<file path="src/rtl/fifo_rd_stream.sv">
// Read-side drain stage: pops the FIFO, absorbs its 1-cycle read latency and presents a
// valid/ready stream with line/frame markers through a 2-entry skid buffer.

module fifo_rd_stream_chk (
   input logic       I_clk,
   input logic       I_rst_n,
   input logic       fifo_rempty_s,
   input logic       fifo_rinc_s,
   input logic [1:0] occ_s,
   input logic       cap_s,
   input logic       take_s
);

   a_no_pop_when_empty : assert property (@(posedge I_clk) disable iff (!I_rst_n)
      !(fifo_rinc_s && fifo_rempty_s));

   a_occ_in_range : assert property (@(posedge I_clk) disable iff (!I_rst_n)
      occ_s != 2'd3);

   a_no_skid_overflow : assert property (@(posedge I_clk) disable iff (!I_rst_n)
      !(cap_s && !take_s && (occ_s == 2'd2)));

endmodule

module fifo_rd_stream #(
   parameter int DSIZE = 8,
   parameter int LEN_W = 16
) (
   input  logic             I_clk,
   input  logic             I_rst_n,
   input  logic [LEN_W-1:0] I_beats_per_line,
   input  logic [LEN_W-1:0] I_lines_per_frame,
   input  logic             I_fifo_rempty,
   input  logic [DSIZE-1:0] I_fifo_rdata,
   output logic             O_fifo_rinc,
   output logic             O_valid,
   input  logic             I_ready,
   output logic [DSIZE-1:0] O_data,
   output logic             O_last,
   output logic             O_sof,
   output logic             O_eof,
   output logic             O_busy
);

   // Entry layout: {sof, eof, last, data}
   localparam int EW     = DSIZE + 3;
   localparam int LAST_B = DSIZE;
   localparam int EOF_B  = DSIZE + 1;
   localparam int SOF_B  = DSIZE + 2;

   logic [EW-1:0]    slot0_r, slot1_r, slot0_n, slot1_n;
   logic [1:0]       occ_r, occ_n;
   logic             inflight_r;
   logic             valid_r;
   logic             busy_r;
   logic [LEN_W-1:0] cap_beat_r, cap_line_r, cap_beat_n, cap_line_n;
   logic [LEN_W-1:0] tk_beat_r, tk_line_r, tk_beat_n, tk_line_n;
   logic [LEN_W-1:0] bpl_m1_s, lpf_m1_s;
   logic [2:0]       level_s;
   logic             take_s, cap_s, rinc_s;
   logic             cap_last_s, cap_eof_s, cap_sof_s;
   logic [EW-1:0]    new_entry_s;

   // Terminal counts, with a zero size treated as one
   always_comb begin
      if (I_beats_per_line == '0) begin
         bpl_m1_s = '0;
      end else begin
         bpl_m1_s = I_beats_per_line - LEN_W'(1);
      end
      if (I_lines_per_frame == '0) begin
         lpf_m1_s = '0;
      end else begin
         lpf_m1_s = I_lines_per_frame - LEN_W'(1);
      end
   end

   assign take_s  = valid_r & I_ready;
   assign cap_s   = inflight_r;
   assign level_s = {1'b0, occ_r} + {2'b00, inflight_r};
   // Pop only if the word will have a free slot when it lands next cycle
   assign rinc_s  = I_rst_n & ~I_fifo_rempty & (level_s < (3'd2 + {2'b00, take_s}));
   assign O_fifo_rinc = rinc_s;

   // Framing flags for the word being captured this cycle
   always_comb begin
      cap_last_s  = (cap_beat_r == bpl_m1_s);
      cap_eof_s   = cap_last_s && (cap_line_r == lpf_m1_s);
      cap_sof_s   = (cap_beat_r == '0) && (cap_line_r == '0);
      new_entry_s = {cap_sof_s, cap_eof_s, cap_last_s, I_fifo_rdata};
   end

   // Skid buffer next state: slot0 is always the head
   always_comb begin
      slot0_n = slot0_r;
      slot1_n = slot1_r;
      occ_n   = occ_r;
      case ({cap_s, take_s})
         2'b01: begin
            slot0_n = slot1_r;
            slot1_n = '0;
            occ_n   = occ_r - 2'd1;
         end
         2'b10: begin
            if (occ_r == 2'd0) begin
               slot0_n = new_entry_s;
            end else begin
               slot1_n = new_entry_s;
            end
            occ_n = occ_r + 2'd1;
         end
         2'b11: begin
            if (occ_r == 2'd1) begin
               slot0_n = new_entry_s;
            end else begin
               slot0_n = slot1_r;
               slot1_n = new_entry_s;
            end
         end
         default: begin
            occ_n = occ_r;
         end
      endcase
   end

   // Capture-side counters advance per word entering the buffer
   always_comb begin
      cap_beat_n = cap_beat_r;
      cap_line_n = cap_line_r;
      if (cap_s) begin
         if (cap_last_s) begin
            cap_beat_n = '0;
            if (cap_eof_s) begin
               cap_line_n = '0;
            end else begin
               cap_line_n = cap_line_r + LEN_W'(1);
            end
         end else begin
            cap_beat_n = cap_beat_r + LEN_W'(1);
         end
      end else begin
         cap_beat_n = cap_beat_r;
      end
   end

   // Take-side counters advance per accepted beat and drive O_busy
   always_comb begin
      tk_beat_n = tk_beat_r;
      tk_line_n = tk_line_r;
      if (take_s) begin
         if (slot0_r[LAST_B]) begin
            tk_beat_n = '0;
            if (slot0_r[EOF_B]) begin
               tk_line_n = '0;
            end else begin
               tk_line_n = tk_line_r + LEN_W'(1);
            end
         end else begin
            tk_beat_n = tk_beat_r + LEN_W'(1);
         end
      end else begin
         tk_beat_n = tk_beat_r;
      end
   end

   // State registers with synchronous active-low reset
   always_ff @(posedge I_clk) begin
      if (!I_rst_n) begin
         slot0_r    <= '0;
         slot1_r    <= '0;
         occ_r      <= 2'd0;
         inflight_r <= 1'b0;
         valid_r    <= 1'b0;
         busy_r     <= 1'b0;
         cap_beat_r <= '0;
         cap_line_r <= '0;
         tk_beat_r  <= '0;
         tk_line_r  <= '0;
      end else begin
         slot0_r    <= slot0_n;
         slot1_r    <= slot1_n;
         occ_r      <= occ_n;
         inflight_r <= rinc_s;
         valid_r    <= (occ_n != 2'd0);
         busy_r     <= (tk_beat_n != '0) || (tk_line_n != '0);
         cap_beat_r <= cap_beat_n;
         cap_line_r <= cap_line_n;
         tk_beat_r  <= tk_beat_n;
         tk_line_r  <= tk_line_n;
      end
   end

   assign O_valid = valid_r;
   assign O_data  = slot0_r[DSIZE-1:0];
   assign O_last  = slot0_r[LAST_B];
   assign O_eof   = slot0_r[EOF_B];
   assign O_sof   = slot0_r[SOF_B];
   assign O_busy  = busy_r;

   fifo_rd_stream_chk u_chk (
      .I_clk         (I_clk),
      .I_rst_n       (I_rst_n),
      .fifo_rempty_s (I_fifo_rempty),
      .fifo_rinc_s   (rinc_s),
      .occ_s         (occ_r),
      .cap_s         (cap_s),
      .take_s        (take_s)
   );

endmodule

</file>
<file path="config.mk">
export PLATFORM = asap7
export DESIGN_NAME = fifo_rd_stream
export DESIGN_NICKNAME = d
export VERILOG_FILES = /design/src/rtl/fifo_rd_stream.sv
export SDC_FILE = /design/constraint.sdc
export NUM_CORES = 1
export LEC_CHECK = 0
export ABC_CLOCK_PERIOD_IN_PS = 515
export BUFFER_PORTS_ARGS = -buffer_cell BUFx3_ASAP7_75t_R
export CORE_AREA = 1 1 18.6 10.1
export CORNER = TC
export CTS_CLUSTER_DIAMETER = 50
export CTS_CLUSTER_SIZE = 20
export DETAILED_ROUTE_END_ITERATION = 10
export DIE_AREA = 0 0 19.6 11.1
export PLACE_DENSITY = 0.93
export SLEW_MARGIN = 20
export SYNTH_ARGS = -nofsm -noshare
export SYNTH_HDL_FRONTEND = slang
export SYNTH_SLANG_ARGS = --single-unit
</file>
<file path="constraint.sdc">
# times in ps, capacitances in fF
create_clock -name I_clk -period 515 [get_ports I_clk]
set_clock_uncertainty 15 [all_clocks]
set_input_delay 51.5 -clock I_clk [delete_from_list [all_inputs] [get_ports I_clk]]
set_output_delay 51.5 -clock I_clk [all_outputs]
set_load 5 [all_outputs]
</file>
<file path="asap7_excerpts/config.mk">
# Excerpt of asap7/config.mk
# A value set with ?= is a default, which the design's own settings replace.
export DONT_USE_CELLS          = *x1p*_ASAP7* *xp*_ASAP7*
export DONT_USE_CELLS          += SDF* ICG*
export IO_PLACER_H             ?= M4
export IO_PLACER_V             ?= M5
export PLACE_DENSITY ?= 0.60
export MIN_ROUTING_LAYER       ?= M2
export MIN_CLK_ROUTING_LAYER   ?= M4
export MAX_ROUTING_LAYER       ?= M7
</file>
<file path="asap7_excerpts/tech.lef">
# Excerpt of asap7/lef/asap7_tech_1x_201209.lef
LAYER M2
  TYPE ROUTING ;
  DIRECTION HORIZONTAL ;
  WIDTH 0.018 ;
  PITCH 0.045 0.036 ;
END M2
LAYER M3
  TYPE ROUTING ;
  DIRECTION VERTICAL ;
  PITCH 0.036 ;
  WIDTH 0.018 ;
END M3
LAYER M4
  TYPE ROUTING ;
  DIRECTION HORIZONTAL ;
  PITCH 0.048 ;
  WIDTH 0.024 ;
END M4
LAYER M5
  TYPE ROUTING ;
  DIRECTION VERTICAL ;
  PITCH 0.048 ;
  WIDTH 0.024 ;
END M5
LAYER M6
  TYPE ROUTING ;
  DIRECTION HORIZONTAL ;
  PITCH 0.064 ;
  WIDTH 0.032 ;
END M6
LAYER M7
  TYPE ROUTING ;
  DIRECTION VERTICAL ;
  PITCH 0.064 ;
  WIDTH 0.032 ;
  TYPE ROUTING ;
  DIRECTION VERTICAL ;
END M7
# Excerpt of asap7/lef/asap7sc7p5t_28_R_1x_220121a.lef
SITE asap7sc7p5t
  CLASS CORE ;
  SIZE 0.054 BY 0.270 ;
END asap7sc7p5t
</file>
<file path="asap7_excerpts/setRC.tcl">
# Excerpt of asap7/setRC.tcl
# kohm/um and fF/um, for estimates until the routed wires are extracted.
set_layer_rc -layer M2 -resistance 4.62311E-02 -capacitance 1.84542E-01
set_layer_rc -layer M3 -resistance 3.63251E-02 -capacitance 1.53955E-01
set_layer_rc -layer M4 -resistance 2.03083E-02 -capacitance 1.89434E-01
set_layer_rc -layer M5 -resistance 1.93005E-02 -capacitance 1.71593E-01
set_layer_rc -layer M6 -resistance 1.18619E-02 -capacitance 1.76146E-01
set_layer_rc -layer M7 -resistance 1.25311E-02 -capacitance 1.47030E-01
set_wire_rc -signal -resistance 3.23151E-02 -capacitance 1.73323E-01
set_wire_rc -clock -resistance 5.13971E-02 -capacitance 1.44549E-01
</file>
<file path="asap7_excerpts/cells.lib">
/* An excerpt, not the whole library; the values are those that the flow read. It holds, for a
   selection of cell families, the type with the most instances after synthesis (run 1). It also
   covers part of the worst setup path after synthesis (run 1). Some of that path's arcs have their
   delay table, with only the index points near the path's slews and loads. Units and nominal
   conditions, the same in each file, are given once. Other cells, attributes and tables are
   omitted. */
/* asap7/lib/NLDM/asap7sc7p5t_AO_RVT_TT_nldm_211120.lib.gz */
library (asap7sc7p5t_AO_RVT_TT_nldm_211120) {
  delay_model : table_lookup;
  capacitive_load_unit (1,ff);
  leakage_power_unit : "1pW";
  time_unit : "1ps";
  voltage_unit : "1V";
  input_threshold_pct_fall : 50;
  input_threshold_pct_rise : 50;
  nom_temperature : 25;
  nom_voltage : 0.7;
  output_threshold_pct_fall : 50;
  output_threshold_pct_rise : 50;
  slew_lower_threshold_pct_fall : 10;
  slew_lower_threshold_pct_rise : 10;
  slew_upper_threshold_pct_fall : 90;
  slew_upper_threshold_pct_rise : 90;
  operating_conditions (PVT_0P7V_25C) {
    process : 1;
    temperature : 25;
    voltage : 0.7;
  }
  lu_table_template (delay_template_7x7_x1) {
    variable_1 : input_net_transition;
    variable_2 : total_output_net_capacitance;
  }
  cell (AOI21x1_ASAP7_75t_R) {
    area : 0.11664;
    pin (Y) {
      direction : output;
      function : "(!A1 * !B) + (!A2 * !B)";
      max_capacitance : 23.04;
      timing () {
        related_pin : "A2";
        timing_sense : negative_unate;
        timing_type : combinational;
        cell_rise (delay_template_7x7_x1) {
          index_1 ("10, 20");
          index_2 ("0.36, 0.72");
          values ( \
            "10.205, 11.6247", \
            "12.4691, 14.1163" \
          );
        }
      }
    }
    pin (A1) {
      direction : input;
      capacitance : 1.11252;
    }
    pin (A2) {
      direction : input;
      capacitance : 0.963289;
    }
    pin (B) {
      direction : input;
      capacitance : 1.13437;
    }
  }
}
/* asap7/lib/NLDM/asap7sc7p5t_INVBUF_RVT_TT_nldm_220122.lib.gz */
library (asap7sc7p5t_INVBUF_RVT_TT_nldm_211120) {
  lu_table_template (delay_template_7x7_x1) {
    variable_1 : input_net_transition;
    variable_2 : total_output_net_capacitance;
  }
  cell (BUFx3_ASAP7_75t_R) {
    area : 0.08748;
    pin (Y) {
      direction : output;
      function : "A";
      max_capacitance : 92.16;
      timing () {
        related_pin : "A";
        timing_sense : positive_unate;
        timing_type : combinational;
        cell_fall (delay_template_7x7_x1) {
          index_1 ("20, 40");
          index_2 ("2.88, 5.76, 11.52");
          values ( \
            "24.2364, 27.9728, 34.4761", \
            "30.5576, 34.4179, 41.1153" \
          );
        }
      }
    }
    pin (A) {
      direction : input;
      capacitance : 0.62959;
    }
  }
  cell (BUFx6f_ASAP7_75t_R) {
    area : 0.1458;
    pin (Y) {
      direction : output;
      function : "A";
      max_capacitance : 184.32;
      timing () {
        related_pin : "A";
        timing_sense : positive_unate;
        timing_type : combinational;
        cell_fall (delay_template_7x7_x1) {
          index_1 ("5, 10, 20, 40");
          index_2 ("2.88, 5.76, 11.52");
          values ( \
            "15.8558, 18.1043, 21.8641", \
            "17.6858, 19.9362, 23.7036", \
            "21.2604, 23.4789, 27.2467", \
            "27.2737, 29.6023, 33.501" \
          );
        }
      }
    }
    pin (A) {
      direction : input;
      capacitance : 1.20287;
    }
  }
  cell (INVx1_ASAP7_75t_R) {
    area : 0.04374;
    leakage_power () {
      value : 51.1588;
    }
    pin (Y) {
      direction : output;
      function : "!A";
      max_capacitance : 46.08;
    }
    pin (A) {
      direction : input;
      capacitance : 0.619928;
    }
  }
}
/* asap7/lib/NLDM/asap7sc7p5t_OA_RVT_TT_nldm_211120.lib.gz */
library (asap7sc7p5t_OA_RVT_TT_nldm_211120) {
  lu_table_template (delay_template_7x7_x1) {
    variable_1 : input_net_transition;
    variable_2 : total_output_net_capacitance;
  }
  cell (OA21x2_ASAP7_75t_R) {
    area : 0.10206;
    pin (Y) {
      direction : output;
      function : "(A1 * B) + (A2 * B)";
      max_capacitance : 92.16;
      timing () {
        related_pin : "A2";
        timing_sense : positive_unate;
        timing_type : combinational;
        cell_fall (delay_template_7x7_x1) {
          index_1 ("20, 40");
          index_2 ("1.44, 2.88, 5.76");
          values ( \
            "28.2634, 31.7266, 37.4671", \
            "34.282, 37.7652, 43.53" \
          );
        }
      }
    }
    pin (A1) {
      direction : input;
      capacitance : 0.554684;
    }
    pin (A2) {
      direction : input;
      capacitance : 0.584891;
    }
    pin (B) {
      direction : input;
      capacitance : 0.572654;
    }
  }
}
/* asap7/lib/NLDM/asap7sc7p5t_SEQ_RVT_TT_nldm_220123.lib */
library (asap7sc7p5t_SEQ_RVT_TT_nldm_220123) {
  cell (DFFHQNx1_ASAP7_75t_R) {
    area : 0.2916;
    leakage_power () {
      value : 229.737;
    }
    pin (QN) {
      direction : output;
      function : "IQN";
      max_capacitance : 46.08;
    }
    pin (CLK) {
      direction : input;
      capacitance : 0.474736;
    }
    pin (D) {
      direction : input;
      capacitance : 0.558822;
    }
    ff (IQN,IQNN) {
      clocked_on : "CLK";
      next_state : "!D";
    }
  }
}
/* asap7/lib/NLDM/asap7sc7p5t_SIMPLE_RVT_TT_nldm_211120.lib.gz */
library (asap7sc7p5t_SIMPLE_RVT_TT_nldm_211120) {
  lu_table_template (delay_template_7x7_x1) {
    variable_1 : input_net_transition;
    variable_2 : total_output_net_capacitance;
  }
  cell (AND3x1_ASAP7_75t_R) {
    area : 0.08748;
    leakage_power () {
      value : 100.76;
    }
    pin (Y) {
      direction : output;
      function : "(A * B * C)";
      max_capacitance : 46.08;
    }
    pin (A) {
      direction : input;
      capacitance : 0.589755;
    }
    pin (B) {
      direction : input;
      capacitance : 0.553015;
    }
    pin (C) {
      direction : input;
      capacitance : 0.55229;
    }
  }
  cell (OR3x1_ASAP7_75t_R) {
    area : 0.08748;
    leakage_power () {
      value : 98.7865;
    }
    pin (Y) {
      direction : output;
      function : "(A) + (B) + (C)";
      max_capacitance : 46.08;
      timing () {
        related_pin : "B";
        timing_sense : positive_unate;
        timing_type : combinational;
        cell_fall (delay_template_7x7_x1) {
          index_1 ("10, 20, 40");
          index_2 ("0.72, 1.44");
          values ( \
            "28.5706, 32.1562", \
            "30.9661, 34.5532", \
            "35.4464, 39.0772" \
          );
        }
      }
    }
    pin (A) {
      direction : input;
      capacitance : 0.591509;
    }
    pin (B) {
      direction : input;
      capacitance : 0.553062;
    }
    pin (C) {
      direction : input;
      capacitance : 0.553348;
    }
  }
  cell (OR5x1_ASAP7_75t_R) {
    area : 0.11664;
    pin (Y) {
      direction : output;
      function : "(A) + (B) + (C) + (D) + (E)";
      max_capacitance : 46.08;
      timing () {
        related_pin : "D";
        timing_sense : positive_unate;
        timing_type : combinational;
        cell_fall (delay_template_7x7_x1) {
          index_1 ("10, 20, 40");
          index_2 ("1.44, 2.88, 5.76");
          values ( \
            "50.3696, 57.6235, 69.4994", \
            "52.3726, 59.6515, 71.5095", \
            "55.9351, 63.1926, 75.0521" \
          );
        }
      }
    }
    pin (A) {
      direction : input;
      capacitance : 0.516661;
    }
    pin (B) {
      direction : input;
      capacitance : 0.469667;
    }
    pin (C) {
      direction : input;
      capacitance : 0.468006;
    }
    pin (D) {
      direction : input;
      capacitance : 0.468636;
    }
    pin (E) {
      direction : input;
      capacitance : 0.505944;
    }
  }
}
</file>
==> Yosys cells after proc, flatten, opt, wreduce, memory -nomap -nowiden <==
Index checks and enable logic that the tools add are counted.
{ "word_totals": {"ff_bits": 91, "inputBits": 44, "output_inout_bits": 14, "wordCells": 65} }
{ "op_classes": {"n_addsub": 10, "n_lt_le_gt_ge": 1, "eq_ne": 9, "muxes": 16, "n_bitwise": 4, "reduce_logical": 15} }
{ "op_table": {"columns": ["op", "count"], "rows": [
  ["16-bit 2-to-1 mux", 9],
  ["11-bit case mux with 3 select lines", 2],
  ["16-bit by 1-bit adder with 16-bit output (second input constant)", 4],
  ["16-bit zero test", 4],
  ["11-bit 2-to-1 mux", 4],
  ["16-bit equality test", 2],
  ["16-bit nonzero test", 2],
  ["16-bit by 1-bit subtractor with 16-bit output (second input constant)", 2],
  ["2-bit inequality test (second input constant)", 3],
  ["2-bit by 1-bit equality test with 1-bit output (second input constant)", 2],
  ["2-bit equality test (second input constant)", 2],
  ["2-bit case mux with 2 select lines", 1],
  ["2-bit AND reduction", 2],
  ["2-bit by 1-bit adder with 3-bit output", 1],
  ["2-bit by 1-bit adder with 3-bit output (first input constant)", 1],
  ["1-bit bitwise AND", 3],
  ["3-bit less-than comparator", 1],
  ["3-bit AND reduction", 1],
  ["3-bit nonzero test", 1],
  ["2-bit by 1-bit adder with 2-bit output (second input constant)", 1],
  ["1-bit logical AND", 2],
  ["2-bit zero test", 1],
  ["2-bit nonzero test", 1],
  ["2-bit by 1-bit subtractor with 2-bit output (second input constant)", 1],
  ["other kinds (2)", 2]
]} }

==> Depth between registers and ports, before layout <==
Gate-level depths: netlist (run 1).
{ "depth": {"ltp_word": 6, "ltp_mapped": 12, "mapped_depth_nobuf": 8} }

==> Worst setup path after synthesis (run 1) <==
No wires, ideal clock.
{ "synth_timing": {"path_type": "input to register", "startpoint": "in I_beats_per_line[0]", "endpoint": "reg cap_line_r[0]", "setup_ps": 21.5, "t_arrival_ps": 431.4, "required_time_ps": 478.5, "path_slack_ps": 47.2, "path_stages": 12, "cell_sequence": "BUFx6f > OR5x1 > BUFx3 > OA21x2 > OA211x2 > OR4x1 > OR5x1 > OR4x1 > BUFx6f > BUFx6f > OR3x1 > AOI21x1"} }
{ "synth_via": {"elab_chain_len": 5, "elab_cells_between_ends": 7, "classes_between": "add/sub (1); eq/ne (1); mux (2); reduce/logical (3)"} }
{ "synth_rtl": {"columns": ["element", "line", "source"], "rows": [
  ["start: declaration", "31", "input logic [LEN_W-1:0] I_beats_per_line,"],
  ["16-bit by 1-bit subtractor with 16-bit output / 16-bit zero test (equally long branches)", "69, 66", null],
  ["16-bit 2-to-1 mux (*)", "66", "if (I_beats_per_line == '0) begin"],
  ["16-bit equality test (*)", "87", "cap_last_s = (cap_beat_r == bpl_m1_s);"],
  ["1-bit logical AND", "88", "cap_eof_s = cap_last_s && (cap_line_r == lpf_m1_s);"],
  ["16-bit 2-to-1 mux", "133", "if (cap_eof_s) begin"],
  ["end signal: assignment", "187", "cap_line_r <= cap_line_n;"],
  ["end: declaration", "56", "logic [LEN_W-1:0] cap_beat_r, cap_line_r, cap_beat_n, cap_line_n;"]
]} }
Every way passes the cells marked *; elsewhere a longest branch is shown, timed or not.
A chain may end at the register's enable or synchronous reset.

==> Worst setup path after layout (run 1) <==
{ "layout_timing": {"startpoint": "reg tk_beat_r[0]", "endpoint": "reg busy_r, in the netlist O_busy"} }
{ "layout_via": {"elab_chain_len": 5} }
{ "layout_rtl": {"columns": ["element", "line", "source"], "rows": [
  ["start: declaration", "57", "logic [LEN_W-1:0] tk_beat_r, tk_line_r, tk_beat_n, tk_line_n;"],
  ["start signal: assignment", "188", "tk_beat_r <= tk_beat_n;"],
  ["16-bit by 1-bit adder with 16-bit output", "159", "tk_beat_n = tk_beat_r + LEN_W'(1);"],
  ["16-bit 2-to-1 mux", "151", "if (slot0_r[LAST_B]) begin"],
  ["16-bit 2-to-1 mux (*)", "150", "if (take_s) begin"],
  ["16-bit nonzero test (*)", "185", "busy_r <= (tk_beat_n != '0) || (tk_line_n != '0);"],
  ["1-bit logical OR (*)", "185", null],
  ["end signal: assignment", "185", null],
  ["end: declaration", "55", "logic busy_r;"]
]} }
Marked as above.

==> Use of the excerpt's cells after synthesis (run 1) <==
{ "synth_cell_usage": {"columns": ["lib_cell", "count", "total_area_um2"], "rows": [
  ["DFFHQNx1", 91, 26.536],
  ["AND3x1", 62, 5.424],
  ["OR3x1", 50, 4.374],
  ["INVx1", 50, 2.187],
  ["OA21x2", 29, 2.960],
  ["OR5x1", 20, 2.333],
  ["AOI21x1", 5, 0.583],
  ["BUFx6f", 4, 0.583],
  ["BUFx3", 4, 0.350],
  ["other types (29)", 415, 47.618],
  ["total", 730, 92.948]
]} }

==> Slew, load and delay along the worst setup path after synthesis (run 1) <==
No wires, ideal clock.
{ "synth_path_start": {"path_type": "input to register", "input_arrival_ps": 51.5} }
{ "synth_path_arcs": {"columns": ["lib_cell", "pins", "edges", "input_transition_ps", "load_fF", "cell_delay_ps", "out_arrival_ps"], "rows": [
  ["BUFx6f", "A to Y", "fall to fall", 0.0, 6.39, 16.7, 68.2],
  ["OR5x1", "D to Y", "fall to fall", 12.0, 2.44, 55.8, 124.0],
  ["BUFx3", "A to Y", "fall to fall", 28.5, 6.76, 31.9, 155.9],
  ["OA21x2", "A2 to Y", "fall to fall", 20.0, 1.47, 28.3, 184.2],
  ["OA211x2", "A2 to Y", "fall to fall", 11.5, 0.55, 30.9, 215.1],
  ["OR4x1", "B to Y", "fall to fall", 12.5, 0.47, 34.5, 249.6],
  ["OR5x1", "D to Y", "fall to fall", 12.3, 2.21, 54.7, 304.3],
  ["OR4x1", "A to Y", "fall to fall", 26.9, 1.20, 39.6, 343.8],
  ["BUFx6f", "A to Y", "fall to fall", 17.6, 5.61, 22.5, 366.3],
  ["BUFx6f", "A to Y", "fall to fall", 11.2, 8.65, 22.2, 388.6],
  ["OR3x1", "B to Y", "fall to fall", 14.5, 0.96, 30.9, 419.4],
  ["AOI21x1", "A2 to Y", "fall to rise", 13.9, 0.56, 11.9, 431.4]
]} }
{ "synth_path_end": {"t_arrival_ps": 431.4, "required_time_ps": 478.5, "path_slack_ps": 47.2} }

==> impl_metrics.sql, run 1 <==
INSERT INTO impl_metrics (metric_group, metric, value, unit) VALUES
('synthesis', 'synth.distinct_cells', '38', ''),
('floorplanning', 'fp.dieArea', '217.6', 'um^2'),
('clock_tree', 'cts.reportedPaths.clkPinSlew', '28', 'ps'),
('synthesis', 'synthTopCellsByCount', 'DFFHQNx1_ASAP7_75t_R, AND3x1_ASAP7_75t_R, INVx1_ASAP7_75t_R, OR3x1_ASAP7_75t_R, NAND2x1_ASAP7_75t_R', ''),
('synthesis', 'synth.yosys.warnings', '1', ''),
('sta', 'min_period', '449.9', 'ps'),
('global_route', 'groute.layer.m4.usage', '3.519', '%'),
('global_route', 'globalRouteTotalUtil', '10.35', '%'),
('run', 'drv.max_cap_violation_count', '0', ''),
('sta', 'max_freq', '2223', 'MHz'),
('sta', 'hold_viol', '0', ''),
('detailed_routing', 'final_antenna_net_count', '0', ''),
('worst_setup_path', 'timing.critical_path.slowest_cell_delay', '72', 'ps'),
('clock_tree', 'htree_num_levels', '3', ''),
('synthesis', 'synthMostInstantiatedCell', 'DFFHQNx1_ASAP7_75t_R', ''),
('worst_setup_path', 'critPathRequiredTime', '562', 'ps'),
('detailed_routing', 'drt_iter0_markers', '191', ''),
('placement', 'dp.final_hpwl', '1.406', 'mm'),
('finish', 'layout.filler_cells', '747', ''),
('synthesis', 'netlist.area_leader.share', '28.55', '%'),
('finish', 'layout-drive-gt1-share', '32.78', '%'),
('detailed_routing', 'drt_wl_total', '1.862', 'mm'),
('outcome', 'status', 'completed', ''),
('worst_setup_path', 'worst-endpoint-arrival', '497', 'ps'),
('detailed_routing', 'wl_per_cell', '2.206', 'um'),
('placement', 'detailed_place.area', '97.99', 'um^2'),
('synthesis', 'dominant_cells_by_area_after_synthesis', 'DFFHQNx1_ASAP7_75t_R, AND3x1_ASAP7_75t_R, OR3x1_ASAP7_75t_R', ''),
('clock_tree', 'cts_buffers', '9', ''),
('detailed_routing', 'viasPerCell', '8.491', ''),
('sta', 'worst_slew_margin_rel', '37.37', '%'),
('synthesis', 'synth-seq-area-share', '28.55', '%'),
('floorplanning', 'initial_core_util', '59.44', '%'),
('clock_tree', 'cts_setup_buffers', '0', ''),
('worst_setup_path', 'worstSetupStartpointType', 'flip-flop', ''),
('worst_setup_path', 'cp_cell_sequence', 'OR3x1 > OR3x1 > OR3x1 > OR3x1 > AO33x2 > OR5x1 > OR4x1 > OA31x2', ''),
('synthesis', 'postSynthRegisterBits', '91', ''),
('global_route', 'grt.busiest_layer', 'M2', ''),
('floorplanning', 'io_pins', '58', ''),
('worst_setup_path', 'timing.critical_path.max_delay_family', 'simple AND/OR/NAND/NOR gates', ''),
('detailed_routing', 'vias', '7166', ''),
('detailed_routing', 'detail_route.first_pass.iterations', '6', ''),
('synthesis', 'syn_area_per_cell', '0.1273', 'um^2'),
('worst_setup_path', 'critPathMaxFanout', '7', ''),
('global_route', 'grt.overflow.total', '0', ''),
('worst_setup_path', 'setup.worst_path.end_class', 'flip-flop', ''),
('sta', 'rsz0062_at_grt', 'false', ''),
('finish', 'design.final.nets', '817', ''),
('power_and_ir_drop', 'p_leak', '90.21', 'nW'),
('global_route', 'grt_pass1_wl', '2.973', 'mm'),
('sta', 'whs', '5.612', 'ps'),
('global_route', 'm2_usage_grt', '28.20', '%'),
('clock_tree', 'clock_tree_from_tritoncts', 'done', ''),
('detailed_routing', 'drcViolationCount', '0', ''),
('power_and_ir_drop', 'peakVddDrop', '2407', 'uV'),
('clock_tree', 'post_cts_resize_count', '0', ''),
('clock_tree', 'tritoncts_num_sinks', '91', ''),
('clock_tree', 'root_buffer', 'BUFx4_ASAP7_75t_R', ''),
('global_route', 'grt_start_max_net_pins', '53', ''),
('clock_tree', 'ctsLongestPathBuffers', '2', ''),
('sta', 'setup_viol', '0', ''),
('sta', 'setup_tns_final', '0', 'ps'),
('synthesis', 'synth_ff_type', 'DFFHQNx1_ASAP7_75t_R', ''),
('finish', 'syn_to_final_growth', '8.344', '%'),
('worst_setup_path', 'path_common_cell', 'OR3x1_ASAP7_75t_R', ''),
('worst_setup_path', 'critPathKind', 'reg -> reg', ''),
('placement', 'place_congestion', '0.5872', ''),
('floorplanning', 'die_width', '19.60', 'um'),
('placement', 'io_buffers', '57', ''),
('sta', 'timing_max_transition_violations_final', '0', ''),
('synthesis', 'yosys.area.top_type', 'DFFHQNx1_ASAP7_75t_R', ''),
('worst_setup_path', 'critPathSlowestCell', 'DFFHQNx1_ASAP7_75t_R', '');
[metrics by stage]
step / power, mW / setup slack, ps / utilization, % / instances
floorplan: 0.4023 / 47.16 / - / 730
global placement: 0.4383 / 15.70 / 62.67 / 827
detailed placement: 0.4403 / 13.40 / 62.67 / 827
CTS: 0.6050 / 66.24 / 64.40 / 844
global route: 0.6199 / 55.58 / 64.40 / 844
finish: 0.6050 / 65.06 / 64.40 / 844
[logic make-up (layout without fill, tap and decap cells)]
family                 Yosys count  count (layout)  synth area share, %
AO/OA/AOI/OAI                  157             157                21.46
XOR/XNOR                        52              52                8.973
AND/OR/NAND/NOR                336             336                34.84
flip-flops                      91              91                28.55
buffers and inverters           94             142                6.180
[final cells by class]
type                            count  area (um^2)  area share (%)
Clock buffer                       14        2.464           2.447
Clock inverter                      2       0.1750          0.1737
Inverter                           50        2.187           2.172
Multi-Input combinational cell    545        60.67           60.24
Sequential cell                    91        26.54           26.35
Tap cell                           66        1.925           1.911
Timing Repair Buffer               76        6.751           6.703
[worst paths after layout]
path | start | endpoint | slack [ps] | cells after the start
setup / recovery | tk_beat_r[0] | O_busy | 65 | 8
hold / removal | I_fifo_rdata[2] | slot1_r[2] | 6 | 3
setup reg to reg | tk_beat_r[0] | O_busy | 65 | 8
hold reg to reg | slot0_r[7] | slot0_r[7] | 43 | 1
[registers in the layout, indices dropped and copies added, names as in the netlist, 2 cells and up]
register	cells
cap_line_r	16
slot1_r	11
occ_r	2
tk_line_r	16
slot0_r	11
cap_beat_r	16
tk_beat_r	16
[report_power, final]
part,switching [mW],internal [mW],total [mW],leakage (nW)
Combinational,0.0964,0.0849,0.181,66.5
Sequential,0.0150,0.236,0.251,20.0
Clock,0.0745,0.0983,0.173,3.70
Total,0.186,0.419,0.605,90.2
[tightest hold or removal path: stages]
cell and delay [ps]:
BUFx3_ASAP7_75t_R 15, AND3x1_ASAP7_75t_R 15, OA21x2_ASAP7_75t_R 22
[per-layer routing]
metal / up-vias / routed length, um
M7: - / 0
M3: 587 / 749
M6: 0 / 0
M2: 3784 / 780
M5: 0 / 38
M1: 2753 / -
M4: 42 / 293
[what timing repair did]
item | in CTS | in global routing
setup endpoints to repair | 0 | 0
endpoints found under the hold margin | 1 | 0
hold buffers | 1 | 0
[cells in the final DEF, fill, tap and decap left out, types with 4 or more instances in the layout]
cell / Yosys / final
DFFHQNx1_ASAP7_75t_R: 91 / 91
BUFx3_ASAP7_75t_R: 4 / 73
AND3x1_ASAP7_75t_R: 62 / 62
INVx1_ASAP7_75t_R: 50 / 50
OR3x1_ASAP7_75t_R: 50 / 50
NAND2x1_ASAP7_75t_R: 43 / 43
NOR2x1_ASAP7_75t_R: 36 / 36
OR4x1_ASAP7_75t_R: 30 / 30
OAI21x1_ASAP7_75t_R: 30 / 30
OA21x2_ASAP7_75t_R: 29 / 29
AO21x1_ASAP7_75t_R: 27 / 27
XNOR2x2_ASAP7_75t_R: 26 / 26
XOR2x2_ASAP7_75t_R: 26 / 26
OR2x2_ASAP7_75t_R: 23 / 23
AND4x1_ASAP7_75t_R: 22 / 22
OR5x1_ASAP7_75t_R: 20 / 20
OA211x2_ASAP7_75t_R: 20 / 20
AND2x2_ASAP7_75t_R: 19 / 19
NOR3x1_ASAP7_75t_R: 12 / 12
AOI211x1_ASAP7_75t_R: 12 / 12
AND5x1_ASAP7_75t_R: 10 / 10
OA31x2_ASAP7_75t_R: 9 / 9
BUFx4_ASAP7_75t_R: 0 / 9
NAND3x1_ASAP7_75t_R: 6 / 6
AOI21x1_ASAP7_75t_R: 5 / 5
AOI22x1_ASAP7_75t_R: 4 / 4
AO32x1_ASAP7_75t_R: 4 / 4
Power figures use the tool's default switching activity.
==> run 2: changes to the inputs <==
--- a/config.mk
+++ b/config.mk
@@ -7,13 +7,14 @@
 export LEC_CHECK = 0
 export ABC_CLOCK_PERIOD_IN_PS = 515
 export BUFFER_PORTS_ARGS = -buffer_cell BUFx3_ASAP7_75t_R
-export CORE_AREA = 1 1 18.6 10.1
+export CORE_AREA = 1 1 18.5 10
 export CORNER = TC
+export CTS_BUF_LIST = BUFx8_ASAP7_75t_R
 export CTS_CLUSTER_DIAMETER = 50
 export CTS_CLUSTER_SIZE = 20
 export DETAILED_ROUTE_END_ITERATION = 10
-export DIE_AREA = 0 0 19.6 11.1
-export PLACE_DENSITY = 0.93
+export DIE_AREA = 0 0 19.5 11
+export PLACE_DENSITY = 0.94
 export SLEW_MARGIN = 20
 export SYNTH_ARGS = -nofsm -noshare
 export SYNTH_HDL_FRONTEND = slang
--- a/constraint.sdc
+++ b/constraint.sdc
@@ -3,4 +3,4 @@
 set_clock_uncertainty 15 [all_clocks]
 set_input_delay 51.5 -clock I_clk [delete_from_list [all_inputs] [get_ports I_clk]]
 set_output_delay 51.5 -clock I_clk [all_outputs]
-set_load 5 [all_outputs]
+set_load 10 [all_outputs]
==> run 2 against run 1 <==
Against the previous run: sequential power is essentially flat; fmax about the same; routed wire length rose by 4.6%; total power decreased by 0.84%; sequential share of layout area about the same; non-clock buffer count up 2; sequential cell count did not move; design area about the same; first-iteration DRC count grew 14%; critical path depth stayed put; register-to-register slack barely moved; critical path type unchanged; critical endpoint unchanged; largest cell class unchanged; largest power group unchanged.
==> impl_metrics.sql, run 2 (synthesis gave the netlist of run 1 again) <==
INSERT INTO impl_metrics (metric_group, metric, value, unit) VALUES
('clock_tree', 'cts_setup_buffers', '0', ''),
('worst_setup_path', 'critPathKind', 'reg -> reg', ''),
('floorplanning', 'fp.dieArea', '214.5', 'um^2'),
('floorplanning', 'vertical_die_dimension', '11', 'um'),
('sta', 'min_period', '449.7', 'ps'),
('clock_tree', 'cts_buffers', '9', ''),
('detailed_routing', 'drcViolationCount', '0', ''),
('clock_tree', 'cts-hold-fix-buffers', '0', ''),
('worst_setup_path', 'reg2reg_from', 'tk_beat_r[0]', ''),
('finish', 'multi_input_area', '60.67', 'um^2'),
('global_route', 'grt_pass1_wl', '3.084', 'mm'),
('finish', 'syn_to_final_growth', '8.266', '%'),
('clock_tree', 'root_buffer', 'BUFx8_ASAP7_75t_R', ''),
('sta', 'max_freq', '2224', 'MHz'),
('finish', 'layout.area.seq', '26.54', 'um^2'),
('global_route', 'grt_start_max_net_pins', '53', ''),
('finish', 'layout.filler_cells', '723', ''),
('placement', 'post_place_worst_slack', '14.58', 'ps'),
('detailed_routing', 'drt_wl_total', '1.948', 'mm'),
('clock_tree', 'cts.reportedPaths.clkPinSlew', '18', 'ps'),
('detailed_routing', 'viasPerCell', '8.638', ''),
('power_and_ir_drop', 'p_leak', '89.97', 'nW'),
('clock_tree', 'worstSkewPairLatency', '56', 'ps'),
('finish', 'final_design_area_no_fill', '100.6', 'um^2'),
('finish', 'layout-drive-gt1-share', '32.82', '%'),
('clock_tree', 'post_cts_resize_count', '0', ''),
('power_and_ir_drop', 'power_density_over_the_cells', '5961', 'nW/um^2'),
('sta', 'timing.final.ws_setup', '65.26', 'ps'),
('clock_tree', 'htree_num_levels', '3', ''),
('finish', 'antenna_fix_cells', '0', ''),
('sta', 'final_min_period_over_clock_period', '87.33', '%'),
('worst_setup_path', 'worstSetupEndpoint', 'O_busy', ''),
('run', 'drv.max_cap_violation_count', '0', ''),
('placement', 'place_congestion', '0.5837', ''),
('finish', 'design.final.nets', '819', ''),
('sta', 'rsz0062_at_grt', 'false', ''),
('detailed_routing', 'final_antenna_net_count', '0', ''),
('global_route', 'globalRouteTotalUtil', '10.99', '%'),
('sta', 'worst_slew_margin_rel', '38.94', '%'),
('global_route', 'grt.overflow.total', '0', ''),
('worst_setup_path', 'critPathRequiredTime', '550', 'ps'),
('finish', 'layout_commonest_cell', 'DFFHQNx1_ASAP7_75t_R', ''),
('placement', 'dp.final_hpwl', '1.513', 'mm'),
('floorplanning', 'core_region_area', '155.4', 'um^2'),
('outcome', 'status', 'completed', ''),
('power_and_ir_drop', 'peakVddDrop', '2137', 'uV'),
('worst_setup_path', 'critPathSlowestCell', 'DFFHQNx1_ASAP7_75t_R', ''),
('worst_setup_path', 'rr_endpoint', 'O_busy', ''),
('sta', 'hold_viol', '0', ''),
('detailed_routing', 'drt_iter0_markers', '217', ''),
('hold_path', 'holdCritPathClass', 'in -> reg', ''),
('finish', 'most-common-layout-cells', 'DFFHQNx1_ASAP7_75t_R, BUFx3_ASAP7_75t_R, AND3x1_ASAP7_75t_R', ''),
('finish', 'postLayoutCoreUtil', '64.75', '%'),
('clock_tree', 'tritoncts_num_sinks', '91', ''),
('placement', 'detailed_place.area', '98.20', 'um^2'),
('worst_setup_path', 'path_common_cell', 'OR3x1_ASAP7_75t_R', ''),
('detailed_routing', 'vias', '7308', ''),
('worst_setup_path', 'worstSetupStartpointType', 'flip-flop', ''),
('floorplanning', 'die_width', '19.50', 'um'),
('clock_tree', 'clock_tree_from_tritoncts', 'done', ''),
('global_route', 'grt_pass1_vias', '6107', ''),
('sta', 'setup_tns_final', '0', 'ps'),
('worst_setup_path', 'r2r_worst_path_depth', '8', ''),
('floorplanning', 'placementRows', '33', ''),
('worst_setup_path', 'rrSetupSlack', '65', 'ps'),
('floorplanning', 'io_pins', '58', ''),
('worst_setup_path', 'worst-endpoint-arrival', '485', 'ps'),
('worst_setup_path', 'critPathMaxFanout', '7', ''),
('worst_setup_path', 'crit_path_start', 'tk_beat_r[0]', ''),
('worst_setup_path', 'setup.worst_path.end_class', 'flip-flop', ''),
('detailed_routing', 'detail_route.first_pass.iterations', '4', ''),
('floorplanning', 'initial_core_util', '59.81', '%'),
('power_and_ir_drop', 'fin_total_pwr', '0.5999', 'mW'),
('sta', 'setup_viol', '0', ''),
('clock_tree', 'ctsLongestPathBuffers', '2', ''),
('sta', 'worst-slew-pin-transition', '195.4', 'ps'),
('detailed_routing', 'wl_per_cell', '2.303', 'um'),
('sta', 'timing_max_transition_violations_final', '0', ''),
('worst_setup_path', 'timing.critical_path.slowest_cell_delay', '71', 'ps'),
('worst_setup_path', 'cp_cell_sequence', 'OR3x1 > OR3x1 > OR3x1 > OR3x1 > AO33x2 > OR5x1 > OR4x1 > OA31x2', ''),
('placement', 'io_buffers', '57', '');
run 2: cell count changes in the layout (fill, tap and decap cells not counted):
cell                      delta
BUFx8_ASAP7_75t_R            +9
INVx5_ASAP7_75t_R            -1
INVx3_ASAP7_75t_R            +1
BUFx6f_ASAP7_75t_R           -1
BUFx4f_ASAP7_75t_R           -2
BUFx4_ASAP7_75t_R            -9
BUFx24_ASAP7_75t_R           -3
BUFx3_ASAP7_75t_R            +4
INVx6_ASAP7_75t_R            +2
CKINVDCx6p67_ASAP7_75t_R     +1
INVx1_ASAP7_75t_R            +1
INVx4_ASAP7_75t_R            +1
BUFx2_ASAP7_75t_R            -1
run 2: worst min path at each step:
| stage | startpoint | endpoint | cells past startpoint |
|---|---|---|---|
| global route | I_fifo_rempty | cap_s | 3 |
| CTS | I_fifo_rempty | cap_s | 3 |
| detailed placement | slot0_r[4] | slot0_r[4] | 1 |
| floorplan | slot0_r[0] | slot0_r[0] | 1 |
| finish | I_fifo_rempty | cap_s | 3 |
| global placement | slot0_r[3] | slot0_r[3] | 1 |
run 2: area by class of cell:
class / count / share of cell area [%]
inverter: 50 / 2.173
clock inverter: 7 / 0.8548
sequential: 91 / 26.37
tap: 66 / 1.912
clock buffer: 9 / 1.565
timing repair buffer: 78 / 6.839
multi-input combinational: 545 / 60.29
run 2: through the flow:
| stage | instances | hold slack [ps] |
|---|---|---|
| 6_report | 846 | 4.418 |
| 5_1_grt | 846 | 3.249 |
| 4_1_cts | 846 | 2.955 |
| 3_5_place_dp | 830 | 42.91 |
| 3_3_place_gp | 830 | 43.02 |
| 2_1_floorplan | 730 | 41.38 |
run 2: report_power, final:
part           switching, mW  leakage, nW  internal, mW
Clock                 0.0809         2.91        0.0671
Sequential            0.0154         20.0         0.237
Combinational          0.115         67.0        0.0848
run 2: worst max-delay path: cells and delay by family (launching register included):
kind,cells,cell delay (ps)
AND/OR/NAND/NOR,6,281
AO/OA/AOI/OAI,2,75
flip-flops,1,71
run 2: metal layers:
layer	track usage, %	wire (um)
M2	30.68	798
M3	16.53	735
M4	4.967	375
M5	2.089	38
M6	0	0
M7	0	0
==> run 3: changes to the inputs <==
--- a/config.mk
+++ b/config.mk
@@ -7,14 +7,14 @@
 export LEC_CHECK = 0
 export ABC_CLOCK_PERIOD_IN_PS = 515
 export BUFFER_PORTS_ARGS = -buffer_cell BUFx3_ASAP7_75t_R
-export CORE_AREA = 1 1 18.5 10
+export CORE_AREA = 1 1 21.5 11.5
 export CORNER = TC
 export CTS_BUF_LIST = BUFx8_ASAP7_75t_R
 export CTS_CLUSTER_DIAMETER = 50
 export CTS_CLUSTER_SIZE = 20
 export DETAILED_ROUTE_END_ITERATION = 10
-export DIE_AREA = 0 0 19.5 11
-export PLACE_DENSITY = 0.94
+export DIE_AREA = 0 0 22.5 12.5
+export PLACE_DENSITY = 0.75
 export SLEW_MARGIN = 20
 export SYNTH_ARGS = -nofsm -noshare
 export SYNTH_HDL_FRONTEND = slang
==> run 3 against run 2 <==
Against the previous run: sequential cell count stayed put; register-to-register slack better by 9 ps; final cell count is 1.5% higher; critical path depth stayed put; combinational power hardly changed; design area is 0.32% higher; utilization is 17 points lower; worst hold slack worse by 1.5 ps; worst setup slack better by 9.5 ps; sequential power hardly changed; global-route usage is 2.7 points lower; largest cell class unchanged; highest routed layer unchanged.
==> impl_metrics.sql, run 3 (synthesis gave the netlist of run 1 again) <==
INSERT INTO impl_metrics (metric_group, metric, value, unit) VALUES
('worst_setup_path', 'rr_endpoint', 'O_busy', ''),
('clock_tree', 'cts-hold-fix-buffers', '0', ''),
('run', 'drv.max_cap_violation_count', '0', ''),
('placement', 'io_buffers', '57', ''),
('clock_tree', 'ctsLongestPathBuffers', '2', ''),
('sta', 'setup_viol', '0', ''),
('finish', 'layout_commonest_cell', 'DFFHQNx1_ASAP7_75t_R', ''),
('finish', 'syn_to_final_growth', '8.611', '%'),
('finish', 'antenna_fix_cells', '0', ''),
('worst_setup_path', 'r2r_worst_path_depth', '8', ''),
('power_and_ir_drop', 'power.net_switching', '0.2100', 'mW'),
('detailed_routing', 'drt_iter0_markers', '191', ''),
('sta', 'hold_viol', '0', ''),
('finish', 'design.final.nets', '822', ''),
('power_and_ir_drop', 'fin_total_pwr', '0.5986', 'mW'),
('clock_tree', 'cts_setup_buffers', '0', ''),
('sta', 'setup_tns_final', '0', 'ps'),
('finish', 'final_cell_count_no_fill', '859', ''),
('sta', 'rsz0062_at_grt', 'false', ''),
('placement', 'dp.final_hpwl', '1.476', 'mm'),
('clock_tree', 'cts_buffers', '9', ''),
('placement', 'place_congestion', '0.5886', ''),
('detailed_routing', 'wl_per_cell', '2.222', 'um'),
('finish', 'most-common-layout-cells', 'DFFHQNx1_ASAP7_75t_R, BUFx3_ASAP7_75t_R, AND3x1_ASAP7_75t_R', ''),
('floorplanning', 'core_region_area', '210.0', 'um^2'),
('global_route', 'grt_pass1_vias', '6055', ''),
('worst_setup_path', 'critPathKind', 'reg -> reg', ''),
('power_and_ir_drop', 'pwr-share-seq', '42.1', '%'),
('sta', 'worst_slew_margin_rel', '40.92', '%'),
('sta', 'timing_max_transition_violations_final', '0', ''),
('clock_tree', 'clock_tree_from_tritoncts', 'done', ''),
('detailed_routing', 'vias', '7084', ''),
('floorplanning', 'die_width', '22.50', 'um'),
('floorplanning', 'initial_core_util', '44.26', '%'),
('floorplanning', 'fp.dieArea', '281.3', 'um^2'),
('floorplanning', 'placementRows', '38', ''),
('power_and_ir_drop', 'power.switching_fraction', '35.09', '%'),
('hold_path', 'holdCritPathClass', 'in -> reg', ''),
('detailed_routing', 'final_antenna_net_count', '0', ''),
('power_and_ir_drop', 'cell_internal_pwr', '0.3885', 'mW'),
('sta', 'final_min_period_over_clock_period', '85.49', '%'),
('outcome', 'status', 'completed', ''),
('power_and_ir_drop', 'p_leak', '90.51', 'nW'),
('placement', 'numPlacedInstances', '843', ''),
('worst_setup_path', 'setup.worst_path.end_class', 'flip-flop', ''),
('global_route', 'grt.overflow.total', '0', ''),
('clock_tree', 'post_cts_resize_count', '0', ''),
('floorplanning', 'io_pins', '58', ''),
('sta', 'min_period', '440.3', 'ps'),
('global_route', 'grt_pass1_wl', '3.030', 'mm'),
('worst_setup_path', 'crit_path_start', 'tk_beat_r[0]', ''),
('clock_tree', 'root_buffer', 'BUFx8_ASAP7_75t_R', ''),
('clock_tree', 'worstSkewPairLatency', '57', 'ps'),
('detailed_routing', 'viasPerCell', '8.247', ''),
('clock_tree', 'tritoncts_num_sinks', '91', ''),
('global_route', 'grt_start_max_net_pins', '53', ''),
('worst_setup_path', 'worstSetupStartpointType', 'flip-flop', ''),
('finish', 'postLayoutCoreUtil', '48.08', '%'),
('worst_setup_path', 'rrSetupSlack', '75', 'ps'),
('finish', 'layout-drive-gt1-share', '33.21', '%'),
('worst_setup_path', 'worstSetupEndpoint', 'O_busy', ''),
('worst_setup_path', 'worst-endpoint-arrival', '476', 'ps'),
('sta', 'max_freq', '2271', 'MHz'),
('power_and_ir_drop', 'peakVddDrop', '2934', 'uV'),
('worst_setup_path', 'critPathMaxFanout', '7', ''),
('global_route', 'globalRouteTotalUtil', '8.331', '%'),
('clock_tree', 'cts.reportedPaths.clkPinSlew', '19', 'ps'),
('power_and_ir_drop', 'pwr-share-clk', '24.7', '%'),
('clock_tree', 'htree_num_levels', '3', ''),
('sta', 'worst-slew-pin-transition', '189.1', 'ps'),
('worst_setup_path', 'reg2reg_from', 'tk_beat_r[0]', ''),
('floorplanning', 'vertical_die_dimension', '12.50', 'um'),
('sta', 'whs', '2.936', 'ps'),
('power_and_ir_drop', 'power_density_over_the_cells', '5929', 'nW/um^2'),
('worst_setup_path', 'critPathRequiredTime', '551', 'ps'),
('power_and_ir_drop', 'power.combinational.fraction', '33.1', '%'),
('detailed_routing', 'drt_wl_total', '1.909', 'mm'),
('detailed_routing', 'drcViolationCount', '0', ''),
('detailed_routing', 'detail_route.first_pass.iterations', '4', '');
run 3: cell count changes in the layout (fill, tap and decap cells not counted):
cell                      previous run  this run
INVx8_ASAP7_75t_R                    0         1
INVx6_ASAP7_75t_R                    2         1
INVx4_ASAP7_75t_R                    1         2
INVx2_ASAP7_75t_R                    0         2
CKINVDCx6p67_ASAP7_75t_R             1         0
INVx3_ASAP7_75t_R                    2         1
INVx1_ASAP7_75t_R                   51        50
BUFx3_ASAP7_75t_R                   77        80
run 3: worst max-delay path, cell delays in order (launching register included):
cell	delay [ps]
DFFHQNx1_ASAP7_75t_R	71
OR3x1_ASAP7_75t_R	44
OR3x1_ASAP7_75t_R	50
OR3x1_ASAP7_75t_R	44
OR3x1_ASAP7_75t_R	52
AO33x2_ASAP7_75t_R	50
OR5x1_ASAP7_75t_R	44
OR4x1_ASAP7_75t_R	40
OA31x2_ASAP7_75t_R	25
run 3: layout make-up:
type / count / area [um^2]
clock buffers: 9 / 1.575
clock inverters: 7 / 0.6269
fillers: 988 / 109.0
inverters: 50 / 2.187
multi-input cells: 545 / 60.67
flip-flops and latches: 91 / 26.54
well taps: 76 / 2.216
repair buffers: 81 / 7.144
run 3: worst min-delay path by stage:
stage             startpoint    endpoint  cells after the start
2_1_floorplan     slot0_r[0]  slot0_r[0]                      1
3_3_place_gp      slot0_r[0]  slot0_r[0]                      1
3_5_place_dp      slot0_r[7]  slot0_r[7]                      1
4_1_cts        I_fifo_rempty       cap_s                      3
5_1_grt        I_fifo_rempty       cap_s                      3
6_report       I_fifo_rempty       cap_s                      3
run 3: power groups by stage:
stage / sequential (mW) / clock, mW / combinational (mW)
after floorplan: 0.257 / 0 / 0.164
after detailed placement: 0.260 / 0 / 0.198
final: 0.252 / 0.148 / 0.198
after global placement: 0.260 / 0 / 0.197
after global routing: 0.253 / 0.156 / 0.207
after CTS: 0.252 / 0.150 / 0.199
run 3: layer usage:
layer	wire [um]	GRT usage [%]	share of wire [%]	vias up
M1	-	-	-	2763
M2	888	23.43	47	3794
M3	733	12.83	38	486
M4	254	3.118	13	41
M5	33	1.448	1.7	0
M6	0	0	0	0
M7	0	0	0	-
run 3: metrics by stage:
stage / setup slack, ps / area (um^2)
detailed placement: 25.29 / 98.75
floorplan: 47.16 / 92.95
global placement: 29.46 / 98.75
global route: 63.63 / 101.0
CTS: 76.61 / 101.0
finish: 74.74 / 101.0
